===== config.mk =====
export PLATFORM = asap7
export DESIGN_NAME = multicycle_control_unit
export DESIGN_NICKNAME = d
export VERILOG_FILES = /design/src/rtl/multicycle_control_unit.sv
export SDC_FILE = /design/constraint.sdc
export NUM_CORES = 1
export LEC_CHECK = 0
export BUFFER_PORTS_ARGS = -buffer_cell BUFx4_ASAP7_75t_R
export CAP_MARGIN = 40
export CORE_ASPECT_RATIO = 0.8
export CORE_MARGIN = 1
export CORE_UTILIZATION = 31
export CORNER = TC
export DETAILED_ROUTE_END_ITERATION = 7
export RECOVER_POWER = 25
export SLEW_MARGIN = 20
export SYNTH_ARGS = -nofsm -noshare
export SYNTH_HDL_FRONTEND = slang
export SYNTH_SLANG_ARGS = --single-unit

===== constraint.sdc =====
# times in ps, capacitances in fF
create_clock -name clk -period 565 [get_ports clk]
set_clock_uncertainty 15 [all_clocks]
set_input_delay 113 -clock clk [delete_from_list [all_inputs] [get_ports clk]]
set_output_delay 113 -clock clk [all_outputs]
set_load 3 [all_outputs]

===== src/rtl/multicycle_control_unit.sv =====
// multicycle_control_unit
//   FSM sequencer for the multi-cycle RV32I core. Each instruction is stepped
//   through FETCH -> DECODE -> EXEC -> (MEM) -> (WB) using a single shared
//   instruction/data memory port. The unit drives the datapath enables, the
//   ALU operation and the PC source. It also counts retired instructions and
//   traps on illegal encodings or memory timeouts.
//
//   Memory handshake: mem_req is raised in FETCH and MEM and stays high until
//   the cycle in which mem_ready is 1. That cycle completes the transfer, and
//   the FSM leaves the state on the following edge. mem_we qualifies mem_req
//   as a store. mem_ready is ignored in every other state.
//
// Ports
//   clk, rst                  rising-edge clock, synchronous active-high reset
//   opcode, funct3            instruction fields, valid from DECODE onward
//   alu_zero                  ALU zero flag, used by branches in EXEC
//   mem_ready                 memory completed the current request
//   mem_req, mem_we, addr_sel memory request, write qualifier, address source
//   ir_write                  load the IR from memory read data
//   reg_write, mem_to_reg     register write strobe and WB source select
//   link_sel                  write PC+4 to the register file (JAL/JALR)
//   alu_src, alu_op           ALU B select; 0 ADD 1 SUB 2 R-funct 3 I-funct 4 PASS_B
//   pc_write, pc_sel          PC update strobe and source (00 +4, 01 br, 10 jal, 11 jalr)
//   trap, trap_cause          sticky fault flag; 01 illegal, 10 memory timeout
//   retire_cnt                completed instruction count (wraps)
//   state_o                   current FSM state for debug
module multicycle_control_unit #(
  parameter int ALUOP_W     = 3,
  parameter int MEM_TIMEOUT = 0,
  parameter int RETIRE_W    = 32,
  parameter int ENABLE_LUI  = 1
) (
  input  logic                clk,
  input  logic                rst,
  input  logic [6:0]          opcode,
  input  logic [2:0]          funct3,
  input  logic                alu_zero,
  input  logic                mem_ready,
  output logic                mem_req,
  output logic                mem_we,
  output logic                addr_sel,
  output logic                ir_write,
  output logic                reg_write,
  output logic                mem_to_reg,
  output logic                link_sel,
  output logic                alu_src,
  output logic [ALUOP_W-1:0]  alu_op,
  output logic                pc_write,
  output logic [1:0]          pc_sel,
  output logic                trap,
  output logic [1:0]          trap_cause,
  output logic [RETIRE_W-1:0] retire_cnt,
  output logic [2:0]          state_o
);

  typedef enum logic [2:0] {
    S_FETCH  = 3'd0,
    S_DECODE = 3'd1,
    S_EXEC   = 3'd2,
    S_MEM    = 3'd3,
    S_WB     = 3'd4,
    S_TRAP   = 3'd7
  } state_t;

  localparam logic [6:0] OP_R      = 7'h33;
  localparam logic [6:0] OP_I      = 7'h13;
  localparam logic [6:0] OP_LOAD   = 7'h03;
  localparam logic [6:0] OP_STORE  = 7'h23;
  localparam logic [6:0] OP_BRANCH = 7'h63;
  localparam logic [6:0] OP_JAL    = 7'h6F;
  localparam logic [6:0] OP_JALR   = 7'h67;
  localparam logic [6:0] OP_LUI    = 7'h37;

  localparam int WAIT_W = (MEM_TIMEOUT > 1) ? $clog2(MEM_TIMEOUT + 1) : 1;

  state_t              state, state_next;
  logic [6:0]          op_q;
  logic [2:0]          f3_q;
  logic [WAIT_W-1:0]   wait_cnt, wait_next;
  logic                trap_q;
  logic [1:0]          cause_q, cause_set;
  logic                trap_set;
  logic [RETIRE_W-1:0] retire_q;
  logic                retire_inc;
  logic                dec_legal;
  logic                timeout;
  logic [2:0]          alu_op_raw;

  // Instruction class of the latched IR fields; only legal opcodes reach EXEC.
  logic is_r, is_br, is_load, is_store, is_jal, is_jalr, is_lui, br_taken;
  assign is_r     = (op_q == OP_R);
  assign is_br    = (op_q == OP_BRANCH);
  assign is_load  = (op_q == OP_LOAD);
  assign is_store = (op_q == OP_STORE);
  assign is_jal   = (op_q == OP_JAL);
  assign is_jalr  = (op_q == OP_JALR);
  assign is_lui   = (op_q == OP_LUI);
  assign br_taken = ((f3_q == 3'b000) && alu_zero) || ((f3_q == 3'b001) && !alu_zero);

  // The wait counter has already counted MEM_TIMEOUT-1 idle cycles and this
  // one is idle too. A mem_ready in the same cycle takes priority.
  assign timeout = (MEM_TIMEOUT > 0) && !mem_ready &&
                   (wait_cnt == WAIT_W'(MEM_TIMEOUT - 1));

  always_comb begin
    case (opcode)
      OP_R, OP_I, OP_LOAD, OP_STORE, OP_JAL, OP_JALR: dec_legal = 1'b1;
      OP_BRANCH: dec_legal = (funct3 == 3'b000) || (funct3 == 3'b001);
      OP_LUI:    dec_legal = (ENABLE_LUI != 0);
      default:   dec_legal = 1'b0;
    endcase
  end

  always_comb begin
    state_next = state;
    wait_next  = '0;
    trap_set   = 1'b0;
    cause_set  = 2'b00;
    retire_inc = 1'b0;
    mem_req    = 1'b0;
    mem_we     = 1'b0;
    addr_sel   = 1'b0;
    ir_write   = 1'b0;
    reg_write  = 1'b0;
    mem_to_reg = 1'b0;
    link_sel   = 1'b0;
    alu_src    = 1'b0;
    alu_op_raw = 3'd0;
    pc_write   = 1'b0;
    pc_sel     = 2'b00;

    case (state)
      S_FETCH: begin
        mem_req = 1'b1;
        if (mem_ready) begin
          ir_write   = 1'b1;
          state_next = S_DECODE;
        end else if (timeout) begin
          trap_set   = 1'b1;
          cause_set  = 2'b10;
          state_next = S_TRAP;
        end else begin
          wait_next = wait_cnt + 1'b1;
        end
      end
      S_DECODE: begin
        if (dec_legal) begin
          state_next = S_EXEC;
        end else begin
          trap_set   = 1'b1;
          cause_set  = 2'b01;
          state_next = S_TRAP;
        end
      end
      S_EXEC: begin
        alu_src = !(is_r || is_br);
        if (is_r)       alu_op_raw = 3'd2;
        else if (is_br) alu_op_raw = 3'd1;
        else if (is_lui) alu_op_raw = 3'd4;
        else if (is_load || is_store || is_jal || is_jalr) alu_op_raw = 3'd0;
        else            alu_op_raw = 3'd3;
        if (is_br) begin
          pc_write   = 1'b1;
          pc_sel     = br_taken ? 2'b01 : 2'b00;
          retire_inc = 1'b1;
          state_next = S_FETCH;
        end else if (is_load || is_store) begin
          state_next = S_MEM;
        end else begin
          state_next = S_WB;
        end
      end
      S_MEM: begin
        mem_req  = 1'b1;
        addr_sel = 1'b1;
        mem_we   = is_store;
        if (mem_ready) begin
          if (is_store) begin
            pc_write   = 1'b1;
            retire_inc = 1'b1;
            state_next = S_FETCH;
          end else begin
            state_next = S_WB;
          end
        end else if (timeout) begin
          trap_set   = 1'b1;
          cause_set  = 2'b10;
          state_next = S_TRAP;
        end else begin
          wait_next = wait_cnt + 1'b1;
        end
      end
      S_WB: begin
        reg_write  = 1'b1;
        mem_to_reg = is_load;
        link_sel   = is_jal || is_jalr;
        pc_write   = 1'b1;
        pc_sel     = is_jal ? 2'b10 : (is_jalr ? 2'b11 : 2'b00);
        retire_inc = 1'b1;
        state_next = S_FETCH;
      end
      S_TRAP: state_next = S_TRAP;
      default: state_next = S_FETCH;
    endcase

    // While reset is held every strobe is forced low, so a request that is
    // in flight when reset arrives is withdrawn right away.
    if (rst) begin
      mem_req    = 1'b0;
      mem_we     = 1'b0;
      addr_sel   = 1'b0;
      ir_write   = 1'b0;
      reg_write  = 1'b0;
      mem_to_reg = 1'b0;
      link_sel   = 1'b0;
      alu_src    = 1'b0;
      alu_op_raw = 3'd0;
      pc_write   = 1'b0;
      pc_sel     = 2'b00;
    end
  end

  always_ff @(posedge clk) begin
    if (rst) begin
      state    <= S_FETCH;
      op_q     <= '0;
      f3_q     <= '0;
      wait_cnt <= '0;
      trap_q   <= 1'b0;
      cause_q  <= 2'b00;
      retire_q <= '0;
    end else begin
      state    <= state_next;
      wait_cnt <= wait_next;
      if (state == S_DECODE) begin
        op_q <= opcode;
        f3_q <= funct3;
      end
      if (trap_set) begin
        trap_q  <= 1'b1;
        cause_q <= cause_set;
      end
      if (retire_inc) retire_q <= retire_q + 1'b1;
    end
  end

  assign alu_op     = ALUOP_W'(alu_op_raw);
  assign trap       = trap_q;
  assign trap_cause = cause_q;
  assign retire_cnt = retire_q;
  assign state_o    = state;

endmodule

==> metrics.txt, run 1 <==
endpoints failing setup 0; Max-Slew Margin vs Limit 0.4760; final period demand of the worst path 484.1 ps; kind of end point of the critical path primary output; Slowest-stage cell, CP DFFHQNx1_ASAP7_75t_R; master cell of the clock root buffer BUFx4_ASAP7_75t_R; sort of element at the start of the critical path flop; number of hold buffers added after cts 0; total of warnings raised by yosys 1; synth top area cells DFFHQNx1_ASAP7_75t_R 35%, OR3x1_ASAP7_75t_R 6.2%, INVx1_ASAP7_75t_R 5.9%, OA21x2_ASAP7_75t_R 5.2%, AND3x1_ASAP7_75t_R 5.1%; effective utilization at floorplan 0.3139; delay contributed by the slowest stage of the critical path about 80 ps; IO Port Bufs 64; number of clock buffers inserted by TritonCTS 5; DR pass1 iterations 4; Hold Path Class reg -> reg; final count of pins violating max slew 0; antenna cells 0; global routing usage on M3 0.1151; Final Hold Viols 0; number of standard cells in the final layout excluding fillers around 460; Syn Nets about 350; Worst Setup SP op_q[3]; worst slack at placement around 120 ps; arrival time at the worst endpoint approximately 360 ps; Netlist cell types 33; Detailed Place HPWL between 700 and 800 µm; die boundary width approximately 15 µm; vias in the first global route between 3000 and 4000; Area Growth Syn to Fin 21.66%; CTS H-tree lvls 2; number of max-cap violations 0; WS Path Type reg -> out; family of cells with the greatest summed delay on the critical path simple AND/OR/NAND/NOR gates; number of nets in the final layout 402; Synth Instances 334; layer carrying the most global-route usage M2; number of placement rows 37; weighted congestion at the end of routability-driven global placement about 0.52; Design Power 0.2297 mW; die extent in y around 12 µm; actual slew at the worst max-slew pin about 170 ps; All-Layer GR Usage 0.06428; largest net degree at the start of global routing 26; fraction of layout cells with a size suffix above 1 0.3676; post-CTS setup buffers 0; wirelength, routed roughly 900 µm; Sinks on Clock Net between 40 and 50; cell types with the highest counts after synthesis 53 x INVx1_ASAP7_75t_R, 47 x DFFHQNx1_ASAP7_75t_R, 28 x OR3x1_ASAP7_75t_R; Boundary Pins 66; post-synth top area share 0.3474; share of flip-flops with an asynchronous set or reset after synthesis 0; remaining design rule violation count 0; Lkg Pwr ~49 nW; setup TNS after final layout 0 ps; beginning of the worst hold path trap_cause[0]; TritonCTS clock tree done; post-CTS clock slew at the launch and capture registers of the worst setup and hold paths ~27 ps; count leader, synth INVx1_ASAP7_75t_R; result of the run completed; Most used DFF post-synth DFFHQNx1_ASAP7_75t_R; via count between 3000 and 4000; peak supply drop ~1600 µV; timing-limited maximum frequency 2066 MHz; global-route wire length before repair 1486 µm; critical-path maximum fanout 7; core region area between 100 and 150 µm²; Clock Tree Buf Depth 2; count of placed standard cells including taps about 460; detailed-route vias per instance around 7; drt wl/cell 1.994 µm; total standard cell area after synthesis between 30 and 40 µm²; area leader, netlist DFFHQNx1_ASAP7_75t_R; synthesized area per cell 0.1181 µm²; drt initial violations between 50 and 60; number of antenna-violating nets in the routed design 0; die footprint 176.7 µm²; setup slack after layout a little over 80 ps; Buffers & Inverters on Critical Path 1; sequential element share of the synthesized area 0.3474; CTS resizes 0; data required time of the critical path between 400 and 500 ps; cells traversed along the worst timing path AND3x1 -> NAND3x1 -> OR4x2 -> NAND2x1 -> AND2x2 -> BUFx4; global routing M2 resource utilization 0.1651; M4 demand-to-capacity share in global routing 0.01919; power density relative to cell area roughly 4800 nW/µm²; register bit count reported by yosys 47; reg-to-reg critical path startpoint retire_cnt[6]; Clk Latency, worst-skew pair between 50 and 60 ps; RSZ-0062 raised after global routing false; global-route congestion overflow total 0; post-route clock period utilization 0.8568
final cells by class:
| class | count | area (µm²) |
|---|---|---|
| multi-input cells | 215 | 21.91 |
| tie cells | 1 | 0.04374 |
| repair buffers | 65 | 6.678 |
| well taps | 74 | 2.158 |
| fillers | 637 | 77.70 |
| flip-flops and latches | 47 | 13.71 |
| clock buffers | 8 | 1.181 |
| inverters | 53 | 2.318 |
cells in the final DEF (no fill, tap or decap), types with 13 or more instances in the layout:
master,n
BUFx4_ASAP7_75t_R,69
INVx1_ASAP7_75t_R,53
AND3x1_ASAP7_75t_R,23
OR3x1_ASAP7_75t_R,28
NOR2x1_ASAP7_75t_R,16
DFFHQNx1_ASAP7_75t_R,47
OA211x2_ASAP7_75t_R,15
NAND2x1_ASAP7_75t_R,13
OA21x2_ASAP7_75t_R,20
AO21x1_ASAP7_75t_R,16
per-layer routing:
layer / routed length (µm) / vias to the layer above
M7: 0 / -
M6: 0 / 0
M5: 31 / 0
M4: 83 / 45
M3: 404 / 209
M2: 403 / 1728
M1: - / 1257
path summary, 6_finish.rpt:
check,to,slack [ps],cells past startpoint
worst min register to register,trap_cause[0],39,1
worst max-delay path,pc_write,81,6
worst min-delay path,trap_cause[0],39,1
worst max register to register,retire_cnt[23],178,6
metrics by stage:
stage | hold WS (ps) | utilization | cell area [µm²]
2_1_floorplan | 37.33 | - | 39.45
3_3_place_gp | 38.90 | 0.3725 | 46.82
3_5_place_dp | 39.19 | 0.3725 | 46.82
4_1_cts | 38.94 | 0.3819 | 48.00
5_1_grt | 40.92 | 0.3819 | 48.00
6_report | 38.93 | 0.3819 | 48.00
state kept, by name, summed over array words and instances (netlist names):
signal and cells:
f3_q 3, retire_cnt 32, state_o 3, trap 1, op_q 7, trap_cause 1
where the power goes:
group | internal, mW | total (mW) | switching (mW)
clock | 0.0401 | 0.0734 | 0.0333
combinational | 0.0204 | 0.0425 | 0.0221
sequential | 0.106 | 0.114 | 0.00742
total | 0.167 | 0.230 | 0.0628
kinds of logic (layout without fill, tap and decap cells):
| family | after synthesis | after routing | share of synthesized area |
|---|---|---|---|
| other cells | 1 | 1 | 0.001109 |
| compound gates | 79 | 79 | 0.2273 |
| simple gates | 132 | 132 | 0.3119 |
| xor+xnor | 4 | 4 | 0.01626 |
| buf+inv | 71 | 126 | 0.09608 |
| flops | 47 | 47 | 0.3474 |
Power figures use the tool's default switching activity.
==> run 2, diff against run 1 <==
PLACE_DENSITY_LB_ADDON = 0.1   (was default)
==> metrics.txt, run 2 (synthesis results as in run 1) <==
result of the run completed; Worst Setup EP pc_write; number of hold buffers added after cts 0; largest net degree at the start of global routing 30; All-Layer GR Usage 0.06608; Detailed Place HPWL around 710 µm; timing-limited maximum frequency ~2100 MHz; IO Port Bufs between 60 and 70; global-route wire length before repair between 1500 and 2000 µm; remaining design rule violation count 0; number of nets in the final layout around 400; die footprint between 150 and 200 µm²; drt wl/cell around 2.0 µm; final count of pins violating max slew 0; number of max-cap violations 0; Reg2Reg Capture Point retire_cnt[20]; number of clock buffers inserted by TritonCTS 5; core region area 125.7 µm²; master cell of the clock root buffer BUFx4_ASAP7_75t_R; Design Power between 0.2 and 0.25 mW; TritonCTS clock tree done; Lkg Pwr between 40 and 50 nW; die boundary width between 10 and 15 µm; endpoints failing setup 0; Boundary Pins 66; CTS resizes 0; effective utilization at floorplan 0.3139; actual slew at the worst max-slew pin about 170 ps; Max-Slew Margin vs Limit 0.4784; peak supply drop 1193 µV; arrival time at the worst endpoint between 300 and 400 ps; Worst Setup SP op_q[3]; Reg2Reg Setup Slack ~180 ps; count of cells along the worst hold path 1; kind of end point of the critical path primary output; DR pass1 iterations 4; CTS H-tree lvls 2; Clock Tree Buf Depth 2; reg-to-reg critical path startpoint retire_cnt[6]; worst reg-to-reg path cell count 6; number of antenna-violating nets in the routed design 0; post-CTS clock slew at the launch and capture registers of the worst setup and hold paths 27 ps; detailed-route vias per instance about 6.8; post-CTS setup buffers 0; antenna cells 0; Sinks on Clock Net 47; power density relative to cell area between 4000 and 5000 nW/µm²; post-route clock period utilization 0.8595; weighted congestion at the end of routability-driven global placement ~0.54; Final Hold Viols 0; die extent in y 12.09 µm; sort of element at the start of the critical path flop; data required time of the critical path around 440 ps; commonest cells after routing, fill and taps aside 69 x BUFx4_ASAP7_75t_R, 53 x INVx1_ASAP7_75t_R, 47 x DFFHQNx1_ASAP7_75t_R; critical-path maximum fanout 7; drt initial violations 60; number of placement rows 37; Hold Path Class reg -> reg; setup TNS after final layout 0 ps; Area Growth Syn to Fin 20.70%; fraction of layout cells with a size suffix above 1 0.3676; vias in the first global route between 2000 and 3000; via count roughly 3100; Clk Latency, worst-skew pair about 60 ps; RSZ-0062 raised after global routing false; wirelength, routed slightly above 900 µm; Largest register FFs 32; most common cell after layout, fill and taps aside BUFx4_ASAP7_75t_R; final period demand of the worst path 485.6 ps; WS Path Type reg -> out; global-route congestion overflow total 0
## run 2: cell type report
class | instances | area (µm²)
fillers | 641 | 78.08
multi-input cells | 215 | 21.91
flip-flops and latches | 47 | 13.71
repair buffers | 65 | 6.619
inverters | 53 | 2.318
well taps | 74 | 2.158
clock buffers | 8 | 0.8602
tie cells | 1 | 0.04374
## run 2: metrics by stage
stage                       util  hold WS, ps  cells  area (µm²)  setup WS, ps
after global placement    0.3720        39.11    455       46.76         137.6
after global routing      0.3788        40.64    463       47.62         61.70
after floorplan                -        37.33    334       39.45         177.9
after detailed placement  0.3720        39.07    455       46.76         136.2
after CTS                 0.3788        38.86    463       47.62         78.75
final                     0.3788        38.15    463       47.62         79.40
## run 2: worst min-delay path by stage
stage	slack, ps	to	start
2_1_floorplan	37	trap	trap
3_3_place_gp	39	trap_cause[0]	trap_cause[0]
3_5_place_dp	39	trap_cause[0]	trap_cause[0]
4_1_cts	39	trap_cause[0]	trap_cause[0]
5_1_grt	41	trap_cause[0]	trap_cause[0]
6_report	38	trap_cause[0]	trap_cause[0]
## run 2: metal layers
metal	routed length (µm)	GRT usage
M2	447	0.1777
M3	377	0.1084
M4	72	0.02370
M5	32	0.01703
M6	0	0
M7	0	0
## run 2: worst max-delay path, cell delays in order, from the launching register on
cell                  delay, ps
DFFHQNx1_ASAP7_75t_R         78
AND3x1_ASAP7_75t_R           39
NAND3x1_ASAP7_75t_R          22
OR4x2_ASAP7_75t_R            63
NAND2x1_ASAP7_75t_R          37
AND2x2_ASAP7_75t_R           31
BUFx4_ASAP7_75t_R            26
## run 2: power by group
group	leakage [nW]	switching, mW	internal (mW)
combinational	36.6	0.0218	0.0203
clock	1.04	0.0323	0.0270
sequential	10.4	0.00720	0.106
==> run 3, diff against run 2 <==
--- a/constraint.sdc
+++ b/constraint.sdc
@@ -5,2 +5,2 @@
 set_output_delay 113 -clock clk [all_outputs]
-set_load 3 [all_outputs]
+set_load 1 [all_outputs]
==> metrics.txt, run 3 (synthesis results as in run 1) <==
post-CTS setup buffers 0; CTS H-tree lvls 2; Reg2Reg Capture Point retire_cnt[23]; weighted congestion at the end of routability-driven global placement about 0.54; IO Port Bufs 64; drt initial violations 83; Hold Path Sink trap_cause[0]; Combinational Power Share 0.191; sequential power share 0.542; portion of total power attributed to the clock network 0.267; final count of pins violating max slew 0; highest signal layer in the routed design M5; delay contributed by the slowest stage of the critical path just under 80 ps; worst slack at placement roughly 140 ps; commonest cells after routing, fill and taps aside 69 x BUFx4_ASAP7_75t_R, 53 x INVx1_ASAP7_75t_R, 47 x DFFHQNx1_ASAP7_75t_R; post-CTS clock slew at the launch and capture registers of the worst setup and hold paths between 20 and 30 ps; Clock Tree Buf Depth 2; DR pass1 iterations 3; All-Layer GR Usage 0.06486; total length of routed M3 wires roughly 380 µm; die boundary width around 15 µm; number of clock buffers inserted by TritonCTS 5; sort of element at the start of the critical path flop; Design Power between 0.2 and 0.25 mW; final period demand of the worst path 484.9 ps; kind of end point of the critical path primary output; Largest register FFs 32; Lkg Pwr between 40 and 50 nW; post-route clock period utilization 0.8582; die footprint between 150 and 200 µm²; beginning of the worst hold path trap_cause[0]; global-route wire length before repair 1470 µm; Boundary Pins 66; Detailed Place HPWL ~700 µm; Clk Latency, worst-skew pair between 50 and 60 ps; area of the multi-input gates ~22 µm²; die extent in y 12.09 µm; Hold Path Class reg -> reg; largest net degree at the start of global routing 30; setup slack after layout ~80 ps; critical-path maximum fanout 7; number of hold buffers added after cts 0; fraction of layout cells with a size suffix above 1 0.3676; Psw about 0.061 mW; arrival time at the worst endpoint 357 ps; wirelength, routed between 900 and 1000 µm; peak supply drop just over 1000 µV; number of nets in the final layout around 400; effective utilization at floorplan 0.3139; Sequential cell area 13.71 µm²; setup TNS after final layout 0 ps; Sinks on Clock Net 47; Buffers & Inverters on Critical Path 1; Final Hold Viols 0; actual slew at the worst max-slew pin 163.8 ps; number of max-cap violations 0; vias in the first global route 2959; drt wl/cell about 2.0 µm; FILL cells 663; Max-Slew Margin vs Limit 0.4881; WL M2 ~440 µm; power density relative to cell area 4403 nW/µm²; reg-to-reg critical path startpoint retire_cnt[6]; WS Path Type reg -> out; core region area around 130 µm²; endpoints failing setup 0; via count approximately 3100; detailed-route vias per instance roughly 6.8; Slowest-stage cell, CP DFFHQNx1_ASAP7_75t_R; Post-Route Utilization 0.3784; worst reg-to-reg path cell count 6; internal power contribution ~0.15 mW; Area Growth Syn to Fin 20.55%; result of the run completed; post-route standard cell area excluding fillers 47.56 µm²; master cell of the clock root buffer BUFx4_ASAP7_75t_R; family of cells with the greatest summed delay on the critical path simple AND/OR/NAND/NOR gates; RSZ-0062 raised after global routing false; count of cells along the worst hold path 1; number of antenna-violating nets in the routed design 0; remaining design rule violation count 0; CTS resizes 0; WL M4 72 µm; timing-limited maximum frequency slightly above 2000 MHz; data required time of the critical path 437 ps; cell count along the critical path 6; cells traversed along the worst timing path AND3x1 -> NAND3x1 -> OR4x2 -> NAND2x1 -> AND2x2 -> BUFx4; proportion of total power due to net switching 0.2894; total placed instance area roughly 47 µm²; number of placement rows 37; antenna cells 0; global-route congestion overflow total 0; TritonCTS clock tree done; Reg2Reg Setup Slack ~180 ps; most common cell after layout, fill and taps aside BUFx4_ASAP7_75t_R
[run 3: cell types whose count changed in the layout (fill, tap and decap cells not counted), sizes merged]
cell  change
INV       +1
BUF       -1
[run 3: worst reg2reg max path: cells and delay by family (launching register included)]
family	cells	stage delay [ps]
AOI/OAI and AO/OA	2	72
DFF	1	71
and+or+nand+nor	4	212
[run 3: per-layer routing]
metal,vias up,track usage
M4,46,0.02438
M3,153,0.1082
M2,1675,0.1711
M5,0,0.01703
M1,1257,-
M6,0,0
M7,-,0
[run 3: through the flow]
step,cells,hold WS (ps)
final,463,38.10
after global routing,463,41.17
after CTS,463,38.83
after detailed placement,455,39.09
after global placement,455,39.14
after floorplan,334,37.33
[run 3: how the worst max path moves through the flow]
stage	start	endpoint	slack, ps
2_1_floorplan	rst	mem_we	194
3_3_place_gp	mem_ready	pc_write	141
3_5_place_dp	mem_ready	pc_write	139
4_1_cts	op_q[3]	pc_write	81
5_1_grt	op_q[3]	pc_write	68
6_report	op_q[3]	pc_write	80
[run 3: final cells by class]
type                       instances  area share
tie                                1   0.0009197
multi-input combinational        215      0.4608
tap                               74     0.04537
sequential                        47      0.2882
clock inverter                     1    0.002146
clock buffer                       7     0.01471
timing repair buffer              65      0.1392
inverter                          53     0.04874
[run 3: power groups by stage]
stage	clock network (mW)	registers (mW)	logic, mW
5_1_grt	0.0604	0.114	0.0422
6_report	0.0559	0.114	0.0399
3_5_place_dp	0	0.118	0.0400
4_1_cts	0.0574	0.114	0.0402
3_3_place_gp	0	0.118	0.0405
2_1_floorplan	0	0.116	0.0309
